`src/rtl/fancy_timer.sv`:
```
// Serial-triggered one-shot timer: detects 1101 on `data`, shifts in a 4-bit delay,
// times (delay+1) units of CYCLES_PER_UNIT cycles, then holds `done` until `ack`.
module fancy_timer #(
    parameter int CYCLES_PER_UNIT = 1000,
    parameter int DELAY_W         = 4
) (
    input  logic               clk,
    input  logic               reset,
    input  logic               data,
    input  logic               ack,
    output logic [DELAY_W-1:0] count,
    output logic               counting,
    output logic               done
);

    localparam int UNIT_W = 10;
    localparam logic [UNIT_W-1:0] UNIT_LAST = UNIT_W'(CYCLES_PER_UNIT - 1);

    typedef enum logic [3:0] {
        IDLE  = 4'd0,
        S1    = 4'd1,
        S11   = 4'd2,
        S110  = 4'd3,
        B3    = 4'd4,
        B2    = 4'd5,
        B1    = 4'd6,
        B0    = 4'd7,
        COUNT = 4'd8,
        WAIT  = 4'd9
    } state_t;

    state_t              state_r;
    state_t              state_s;
    logic [DELAY_W-1:0]  delay_r;
    logic [DELAY_W-1:0]  delay_s;
    logic [UNIT_W-1:0]   unit_r;
    logic [UNIT_W-1:0]   unit_s;
    logic                counting_r;
    logic                done_r;

    // Next-state, delay shift-in and unit-counter logic.
    always_comb begin
        state_s = state_r;
        delay_s = delay_r;
        unit_s  = {UNIT_W{1'b0}};
        case (state_r)
            IDLE: begin
                if (data) state_s = S1;
                else      state_s = IDLE;
            end
            S1: begin
                if (data) state_s = S11;
                else      state_s = IDLE;
            end
            S11: begin
                if (data) state_s = S11;
                else      state_s = S110;
            end
            S110: begin
                if (data) state_s = B3;
                else      state_s = IDLE;
            end
            B3: begin
                delay_s[DELAY_W-1] = data;
                state_s            = B2;
            end
            B2: begin
                delay_s[DELAY_W-2] = data;
                state_s            = B1;
            end
            B1: begin
                delay_s[DELAY_W-3] = data;
                state_s            = B0;
            end
            B0: begin
                delay_s[DELAY_W-4] = data;
                state_s            = COUNT;
            end
            COUNT: begin
                // The unit counter wraps to zero on every unit boundary, so it is
                // already zero when COUNT is left and on the next entry.
                if (unit_r == UNIT_LAST) begin
                    unit_s = {UNIT_W{1'b0}};
                    if (delay_r == {DELAY_W{1'b0}}) begin
                        state_s = WAIT;
                    end else begin
                        delay_s = delay_r - DELAY_W'(1);
                        state_s = COUNT;
                    end
                end else begin
                    unit_s  = unit_r + UNIT_W'(1);
                    state_s = COUNT;
                end
            end
            WAIT: begin
                if (ack) state_s = IDLE;
                else     state_s = WAIT;
            end
            default: begin
                state_s = IDLE;
                delay_s = {DELAY_W{1'b0}};
            end
        endcase
    end

    // State, delay, unit counter and decoded status flags.
    always_ff @(posedge clk) begin
        if (reset) begin
            state_r    <= IDLE;
            delay_r    <= {DELAY_W{1'b0}};
            unit_r     <= {UNIT_W{1'b0}};
            counting_r <= 1'b0;
            done_r     <= 1'b0;
        end else begin
            state_r    <= state_s;
            delay_r    <= delay_s;
            unit_r     <= unit_s;
            counting_r <= (state_s == COUNT);
            done_r     <= (state_s == WAIT);
        end
    end

    assign count    = delay_r;
    assign counting = counting_r;
    assign done     = done_r;

endmodule

```
`config.mk`:
```
export PLATFORM = ihp-sg13g2
export DESIGN_NAME = fancy_timer
export DESIGN_NICKNAME = d
export VERILOG_FILES = /design/src/rtl/fancy_timer.sv
export SDC_FILE = /design/constraint.sdc
export NUM_CORES = 1
export LEC_CHECK = 0
export BUFFER_PORTS_ARGS = -buffer_cell sg13g2_buf_4
export CORE_MARGIN = 30
export CORE_UTILIZATION = 50
export DETAILED_ROUTE_END_ITERATION = 10
export PLACE_DENSITY_LB_ADDON = 0.1
export SYNTH_ARGS = -nofsm -noshare
export SYNTH_HDL_FRONTEND = slang
export SYNTH_SLANG_ARGS = --single-unit
```
`constraint.sdc`:
```
create_clock -name clk -period 1.5 [get_ports clk]
set_clock_uncertainty 0.05 [all_clocks]
set_input_delay 0.45 -clock clk [delete_from_list [all_inputs] [get_ports clk]]
set_output_delay 0.45 -clock clk [all_outputs]
set_load 0.005 [all_outputs]
```
==> impl_metrics.csv, run 1 <==
group,metric,value,unit
outcome,status,"complete, no violations",
critical_path,criticalPathCategory,"flop to flop",
clocking,htreeDepth,2,
timing,slew_headroom,0.920,
synthesis,synth-warning-count,1,
die,start_util,0.525,
power,p_leak,0.0984,uW
die,io_pins,10,
timing,tightest_slew,0.200,ns
synthesis,syn-cell-area,0.00200,sq mm
route,antenna_left,0,
critical_path,end_kind,"flop",
worst_hold_path,holdCritPathClass,"flop to flop",
finish,drive_above_1_share,0.108,
place,io_buffers,9,
place,place_hpwl,2.56,mm
synthesis,syn_inst,123,
route,wl,3.22,mm
timing,period_share,0.833,
clocking,cts_resized,0,
place,gp_congestion,0.480,
critical_path,worstPathArrival,1.28,ns
die,fp.coreArea,0.00380,sq mm
timing,fmax,0.800,GHz
synthesis,synth_top_area_frac,0.491,
clocking,numCtsBuffers,5,
place,dp_slack,0.265,ns
timing,slew_violations,0,
timing,fin_setup_tns,0,ns
synthesis,synth_area_per_cell,16.2,sq um
synthesis,synth-seq-area-share,0.491,
global_route,grt_util_all_layers,0.0296,
route,drt-initial-drc-count,52,
global_route,grt_max_degree,8,
power,peakVddDrop,0.00332,V
route,via_count,862,
clocking,ctsHoldBuffers,0,
synthesis,synthTopCellsByArea,"dfrbpq_1, nor2_1, xor2_1",
route,wl_per_cell,20.3,um
clocking,clkTransAtPathRegs,0.06,ns
critical_path,path_max_fanout,6,
timing,setup_violations,0,
clocking,clk_path_buf_depth,2,
finish,final_cells,158,
finish,antenna_cells,0,
critical_path,crit_path_start_kind,"flop",
finish,nNetsFinal,164,
finish,final_cell_mix,"nor2_1, dfrbpq_1, tiehi",
global_route,grt_pass1_wl,5.08,mm
job,cap_violations,0,
timing,min_period,1.25,ns
route,firstDrtPassIters,4,
global_route,grt_pass1_vias,860,
global_route,antenna_found_initial,0,
timing,final_hold_viol_count,0,
clocking,postCtsSetupRepairBufs,0,
synthesis,ys_ff_latch,20,
timing,holdWs,0.272,ns
clocking,ctsRootBufferMaster,"buf_2",
route,via_per_inst,5.46,
route,drc,0,
synthesis,synth.distinct_cells,27,
die,die_w,123,um
clocking,insertion_delay,0.19,ns
die,taps,0,
clocking,clkSinkCount,20,
die,dieArea,0.0152,sq mm
timing,drv_fanout,0,
timing,worst_slack,0.250,ns
timing,rsz0062_at_grt,"false",
place,dpl.cell_count,153,
die,rows,16,
global_route,overflow,0,
synthesis,yosysTopAreaCell,"dfrbpq_1",
clocking,cts_tree,"done",
critical_path,critPathRequiredTime,1.53,ns
finish,syn_to_final_growth,16.2,%
power,power_density,406,mW/mm^2
die,chipHeight,123,um
-- cell families (layout without fill, tap and decap cells) --
| kind of cell | count (synthesis) | count (layout) | synth area share |
|---|---|---|---|
| XOR/XNOR | 11 | 11 | 0.0800 |
| buffers and inverters | 9 | 25 | 0.0309 |
| AND/OR/NAND/NOR | 61 | 61 | 0.278 |
| flip-flops | 20 | 20 | 0.491 |
| multiplexers | 2 | 2 | 0.0182 |
| other | 1 | 20 | 0.00364 |
| AO/OA/AOI/OAI | 19 | 19 | 0.0981 |
-- state kept, by name (all words and copies together), names as in the netlist --
name      flops
counting      1
state_r       4
unit_r       10
count         4
done          1
-- worst max-delay path, stage by stage (launching register included) --
cell	delay [ns]
dfrbpq_1	0.24
nand4_1	0.19
nor4_2	0.23
a21oi_2	0.16
nor2b_1	0.10
mux2_1	0.17
-- metal layers --
metal / vias up / track usage / wire [um]
Metal4: 0 / 0 / 76
Metal1: 487 / - / -
Metal2: 362 / 0.0803 / 1950
Metal5: - / 0 / 0
Metal3: 13 / 0.0426 / 1190
-- stage by stage --
stage / instance area [sq um] / total power (uW) / util
after detailed placement: 2270 / 777 / 0.598
final: 2320 / 942 / 0.610
after global routing: 2320 / 976 / 0.610
after CTS: 2320 / 949 / 0.610
after floorplan: 2130 / 765 / -
after global placement: 2270 / 776 / 0.598
-- power breakdown --
part           internal (uW)  switching [uW]
logic                   14.0            25.0
registers                722            4.99
clock network           66.3             110
-- final cells by class --
class / instances / area [sq um]
fillers: 216 / 1480
flip-flops and latches: 20 / 980
inverters: 5 / 27.2
multi-input cells: 93 / 947
repair buffers: 15 / 174
tie cells: 20 / 145
clock buffers: 5 / 45.4
-- final timing paths --
check                            start                    end  slack, ns  depth (start not counted)
hold / removal    unit_r[0]$_SDFF_PP0_   unit_r[0]$_SDFF_PP0_       0.27                          1
setup reg to reg  unit_r[5]$_SDFF_PP0_  count[2]$_SDFFE_PP0P_       0.25                          5
hold reg to reg   unit_r[0]$_SDFF_PP0_   unit_r[0]$_SDFF_PP0_       0.27                          1
setup / recovery  unit_r[5]$_SDFF_PP0_  count[2]$_SDFFE_PP0P_       0.25                          5
-- synthesized netlist by cell type, drive strengths merged --
| cell type | count |
|---|---|
| dfrbpq | 20 |
| nor2 | 20 |
| a21oi | 9 |
| nor3 | 9 |
| xor2 | 7 |
| nand2 | 6 |
| nor2b | 6 |
| a22oi | 5 |
| inv | 5 |
| nand2b | 5 |
| buf | 4 |
| xnor2 | 4 |
| and3 | 3 |
| nand3 | 3 |
| o21ai | 3 |
| or4 | 3 |
| mux2 | 2 |
| nand4 | 2 |
| a21o | 1 |
| a221oi | 1 |
| and2 | 1 |
| nor4 | 1 |
| or2 | 1 |
| or3 | 1 |
| tiehi | 1 |
Note: power is estimated with default switching activity, not from simulation.
==> inputs of run 2 (changes only) <==
- clock period: 1.5 -> 1.2 ns (I/O delays scaled with it)
==> impl_metrics.csv, run 2 (synthesis gave the netlist of run 1 again) <==
group,metric,value,unit
outcome,status,"complete, no violations",
die,taps,0,
power,power_density,485,mW/mm^2
finish,final_util,0.637,
critical_path,path_max_fanout,6,
place,dp_slack,0.0341,ns
die,fp.coreArea,0.00380,sq mm
job,cap_violations,0,
finish,final_cells,169,
timing,tightest_slew,0.186,ns
clocking,clkTransAtPathRegs,0.06,ns
timing,final_hold_viol_count,0,
power,p_leak,0.0921,uW
global_route,grt_pass1_wl,5.38,mm
die,rows,16,
clocking,clk_path_buf_depth,2,
finish,drive_above_1_share,0.166,
die,chipHeight,123,um
timing,slew_headroom,0.926,
power,peakVddDrop,0.00407,V
clocking,htreeDepth,2,
finish,largest_reg_flops,10,
finish,final_cell_mix,"nor2_1, tiehi, buf_1",
global_route,grt_max_degree,8,
critical_path,r2r_slack,0.07,ns
die,io_pins,10,
die,start_util,0.525,
global_route,antenna_found_initial,0,
timing,setup_violations,0,
place,gp_congestion,0.480,
route,wl,3.33,mm
critical_path,crit_path_start_kind,"flop",
finish,fillCellCount,216,
route,drc,0,
route,wl_per_cell,19.7,um
clocking,ctsRootBufferMaster,"buf_2",
critical_path,end_kind,"flop",
critical_path,worstPathArrival,1.15,ns
timing,fmax,0.885,GHz
place,dpl_cell_area,0.00230,sq mm
timing,worst_slack,0.0700,ns
finish,fin_area,0.00242,sq mm
finish,top_register,"unit_r",
route,via_count,961,
clocking,numCtsBuffers,5,
place,io_buffers,9,
route,via_per_inst,5.69,
clocking,insertion_delay,0.19,ns
route,firstDrtPassIters,4,
global_route,grt_pass1_vias,907,
critical_path,criticalPathCategory,"flop to flop",
clocking,ctsHoldBuffers,0,
finish,nNetsFinal,175,
global_route,overflow,0,
clocking,clkSinkCount,20,
route,drt-initial-drc-count,85,
timing,drv_fanout,0,
global_route,grt_util_all_layers,0.0307,
route,antenna_left,0,
die,dieArea,0.0152,sq mm
worst_hold_path,holdCritPathClass,"flop to flop",
timing,period_share,0.942,
place,place_hpwl,2.63,mm
timing,rsz0062_at_grt,"true",
critical_path,critPathRequiredTime,1.22,ns
timing,slew_violations,0,
clocking,cts_tree,"done",
die,die_w,123,um
finish,syn_to_final_growth,21.5,%
timing,min_period,1.13,ns
finish,antenna_cells,0,
place,dpl.cell_count,157,
## run 2: cell count changes in the layout (fill, tap and decap cells not counted), moves of 2 or more
| cell | change |
|---|---|
| buf_1 | +10 |
| dfrbpq_1 | -6 |
| dfrbpq_2 | +6 |
| nor2b_1 | -2 |
| nor2b_2 | +2 |
## run 2: report_power, final
part / total [uW] / switching, uW / internal (uW)
clock: 215 / 132 / 82.8
sequential: 909 / 5.53 / 904
combinational: 50.8 / 32.8 / 18.0
total: 1180 / 171 / 1000
## run 2: worst paths after layout
path,start,to,cells past startpoint
setup / recovery,unit_r[6]$_SDFF_PP0_,count[1]$_SDFFE_PP0P_,5
setup reg to reg,unit_r[6]$_SDFF_PP0_,count[1]$_SDFFE_PP0P_,5
hold / removal,state_r[3]$_SDFF_PP0_,state_r[2]$_SDFF_PP0_,1
hold reg to reg,state_r[3]$_SDFF_PP0_,state_r[2]$_SDFF_PP0_,1
## run 2: layout make-up
| cell class | count | area (sq um) | area share |
|---|---|---|---|
| repair buffers | 26 | 256 | 0.106 |
| flip-flops and latches | 20 | 991 | 0.409 |
| multi-input cells | 93 | 960 | 0.396 |
| clock buffers | 5 | 45.4 | 0.0187 |
| tie cells | 20 | 145 | 0.0599 |
| inverters | 5 | 27.2 | 0.0112 |
## run 2: routing by layer
layer / GRT usage / vias up / wire [um]
Metal3: 0.0428 / 28 / 1280
Metal2: 0.0851 / 419 / 1960
Metal4: 0 / 2 / 94
Metal1: - / 512 / -
Metal5: 0 / - / 3
## run 2: worst max-delay path, stage by stage, from the launching register on
cell      delay (ns)
dfrbpq_2        0.21
nand4_1         0.15
nor4_2          0.18
a21oi_2         0.17
or4_1           0.22
o21ai_1         0.04
## run 2: timing repair
action                     4_1_cts  5_1_grt
setup buffers                    0        7
setup endpoints to repair        0        9
resized for setup                0       10
## run 2: through the flow
stage          hold WS [ns]  setup TNS, ns  total power [uW]
4_1_cts               0.259              0              1180
5_1_grt               0.286        -0.0322              1220
2_1_floorplan         0.230              0               956
3_5_place_dp          0.233              0               971
3_3_place_gp          0.249              0               970
6_report              0.263              0              1180
==> inputs of run 3 (changes only) <==
- PLACE_DENSITY: not set -> 0.79
- PLACE_DENSITY_LB_ADDON: 0.1 -> not set
- clock period: 1.2 -> 1 ns (I/O delays scaled with it)
==> impl_metrics.csv, run 3 (synthesis gave the netlist of run 1 again) <==
group,metric,value,unit
power,power_density,545,mW/mm^2
finish,final_cell_mix,"buf_1, tiehi, dfrbpq_1",
global_route,grt_util_all_layers,0.0346,
timing,final_hold_viol_count,0,
finish,top_register,"unit_r",
worst_hold_path,holdCritPathClass,"primary input to flop",
global_route,antenna_found_initial,0,
power,clkPwrFrac,0.207,
route,wl,3.79,mm
global_route,grt_max_degree,9,
timing,min_period,1.16,ns
die,start_util,0.525,
place,dp_slack,-0.111,ns
timing,fmax,0.865,GHz
critical_path,worstPathArrival,1.17,ns
route,drt-initial-drc-count,68,
job,cap_violations,0,
critical_path,end_kind,"flop",
global_route,grt_pass1_wl,6.13,mm
finish,largest_reg_flops,10,
timing,rsz0062_at_grt,"true",
timing,drv_fanout,0,
die,chipHeight,123,um
outcome,violations,"negative setup slack",
critical_path,r2r_slack,-0.16,ns
route,via_per_inst,5.30,
critical_path,crit_path_start_kind,"flop",
die,dieArea,0.0152,sq mm
critical_path,crit_path_start,"unit_r[7]$_SDFF_PP0_",
clocking,numCtsBuffers,5,
route,via_count,1038,
critical_path,reg2reg_to,"count[3]$_SDFFE_PP0P_",
outcome,status,"complete, but fails checks",
place,io_buffers,9,
clocking,ctsRootBufferMaster,"buf_2",
power,peakVddDrop,0.00536,V
finish,final_util,0.707,
clocking,clkSinkCount,20,
power,p_int,1240,uW
finish,nNetsFinal,199,
place,dpl.cell_count,181,
global_route,grt_pass1_vias,1043,
timing,slew_headroom,0.922,
clocking,clkTransAtPathRegs,0.07,ns
clocking,cts_tree,"done",
timing,worst_slack,-0.156,ns
die,fp.coreArea,0.00380,sq mm
die,taps,0,
power,switching_power,221,uW
power,p_total,1470,uW
finish,syn_to_final_growth,34.6,%
finish,final_cells,196,
power,seq_power_share,0.744,
clocking,clk_path_buf_depth,2,
die,die_w,123,um
timing,setup_violations,17,
timing,tightest_slew,0.196,ns
timing,period_share,1.16,
route,drc,0,
route,wl_per_cell,19.3,um
critical_path,critPathRequiredTime,1.02,ns
critical_path,path_max_fanout,6,
worst_hold_path,holdCritStartpoint,"reset",
finish,final_common_cell,"buf_1",
die,io_pins,10,
critical_path,critPathCapture,"count[3]$_SDFFE_PP0P_",
power,p_leak,0.0800,uW
clocking,htreeDepth,2,
critical_path,reg2regPathDepth,6,
clocking,insertion_delay,0.19,ns
power,comb_power_share,0.048,
finish,antenna_cells,0,
critical_path,reg2reg_from,"unit_r[7]$_SDFF_PP0_",
place,place_hpwl,2.77,mm
timing,slew_violations,0,
route,antenna_left,0,
die,rows,16,
critical_path,criticalPathCategory,"flop to flop",
place,gp_congestion,0.486,
route,firstDrtPassIters,4,
finish,drive_above_1_share,0.224,
global_route,overflow,0,
power,swShare,0.151,
run 3: cell count changes in the layout (fill, tap and decap cells not counted), sizes merged:
cell / delta
buf: +27
run 3: final cells by class:
class / count / area, sq um
Sequential cell: 20 / 987
Fill cell: 198 / 1120
Inverter: 5 / 27.2
Clock buffer: 8 / 67.1
Tie cell: 20 / 145
Timing Repair Buffer: 50 / 466
Multi-Input combinational cell: 93 / 994
run 3: critical path: stages (launching register included):
cell	delay, ns
dfrbpq_2	0.20
nand4_1	0.18
nor4_2	0.20
a21oi_2	0.15
buf_1	0.10
o21ai_1	0.10
nand2_1	0.06
run 3: through the flow:
step / hold slack, ns / cell area, sq um / setup TNS, ns
after floorplan: 0.230 / 2140 / -0.0824
after CTS: 0.202 / 2640 / -0.797
after global placement: 0.285 / 2510 / -0.332
after global routing: 0.192 / 2690 / -2.69
after detailed placement: 0.298 / 2510 / -0.633
final: 0.210 / 2690 / -1.61
run 3: worst min-delay path by stage:
| stage | endpoint | cells after the start |
|---|---|---|
| after floorplan | unit_r[0]$_SDFF_PP0_ | 1 |
| after global placement | unit_r[0]$_SDFF_PP0_ | 2 |
| after detailed placement | unit_r[0]$_SDFF_PP0_ | 2 |
| after CTS | state_r[0]$_SDFF_PP0_ | 2 |
| after global routing | state_r[0]$_SDFF_PP0_ | 2 |
| final | state_r[0]$_SDFF_PP0_ | 2 |
run 3: power groups by stage:
stage          Combinational [uW]  Sequential, uW  Clock, uW
3_3_place_gp                 63.2            1110          0
5_1_grt                      79.5            1090        348
2_1_floorplan                45.1            1100          0
3_5_place_dp                 64.5            1110          0
6_report                     70.5            1090        304
4_1_cts                      64.7            1090        312
run 3: what timing repair did:
item,4_1_cts,5_1_grt
endpoints found under the setup margin,14,21
pin swaps,11,9
resized for setup,9,10
hold buffers,0,0
setup buffers,4,3
run 3: layer usage:
metal   GRT usage  vias up  wire [um]
Metal1          -      563          -
Metal2     0.0961      451       2260
Metal3     0.0479       24       1420
Metal4          0        0        105
Metal5          0        -          0
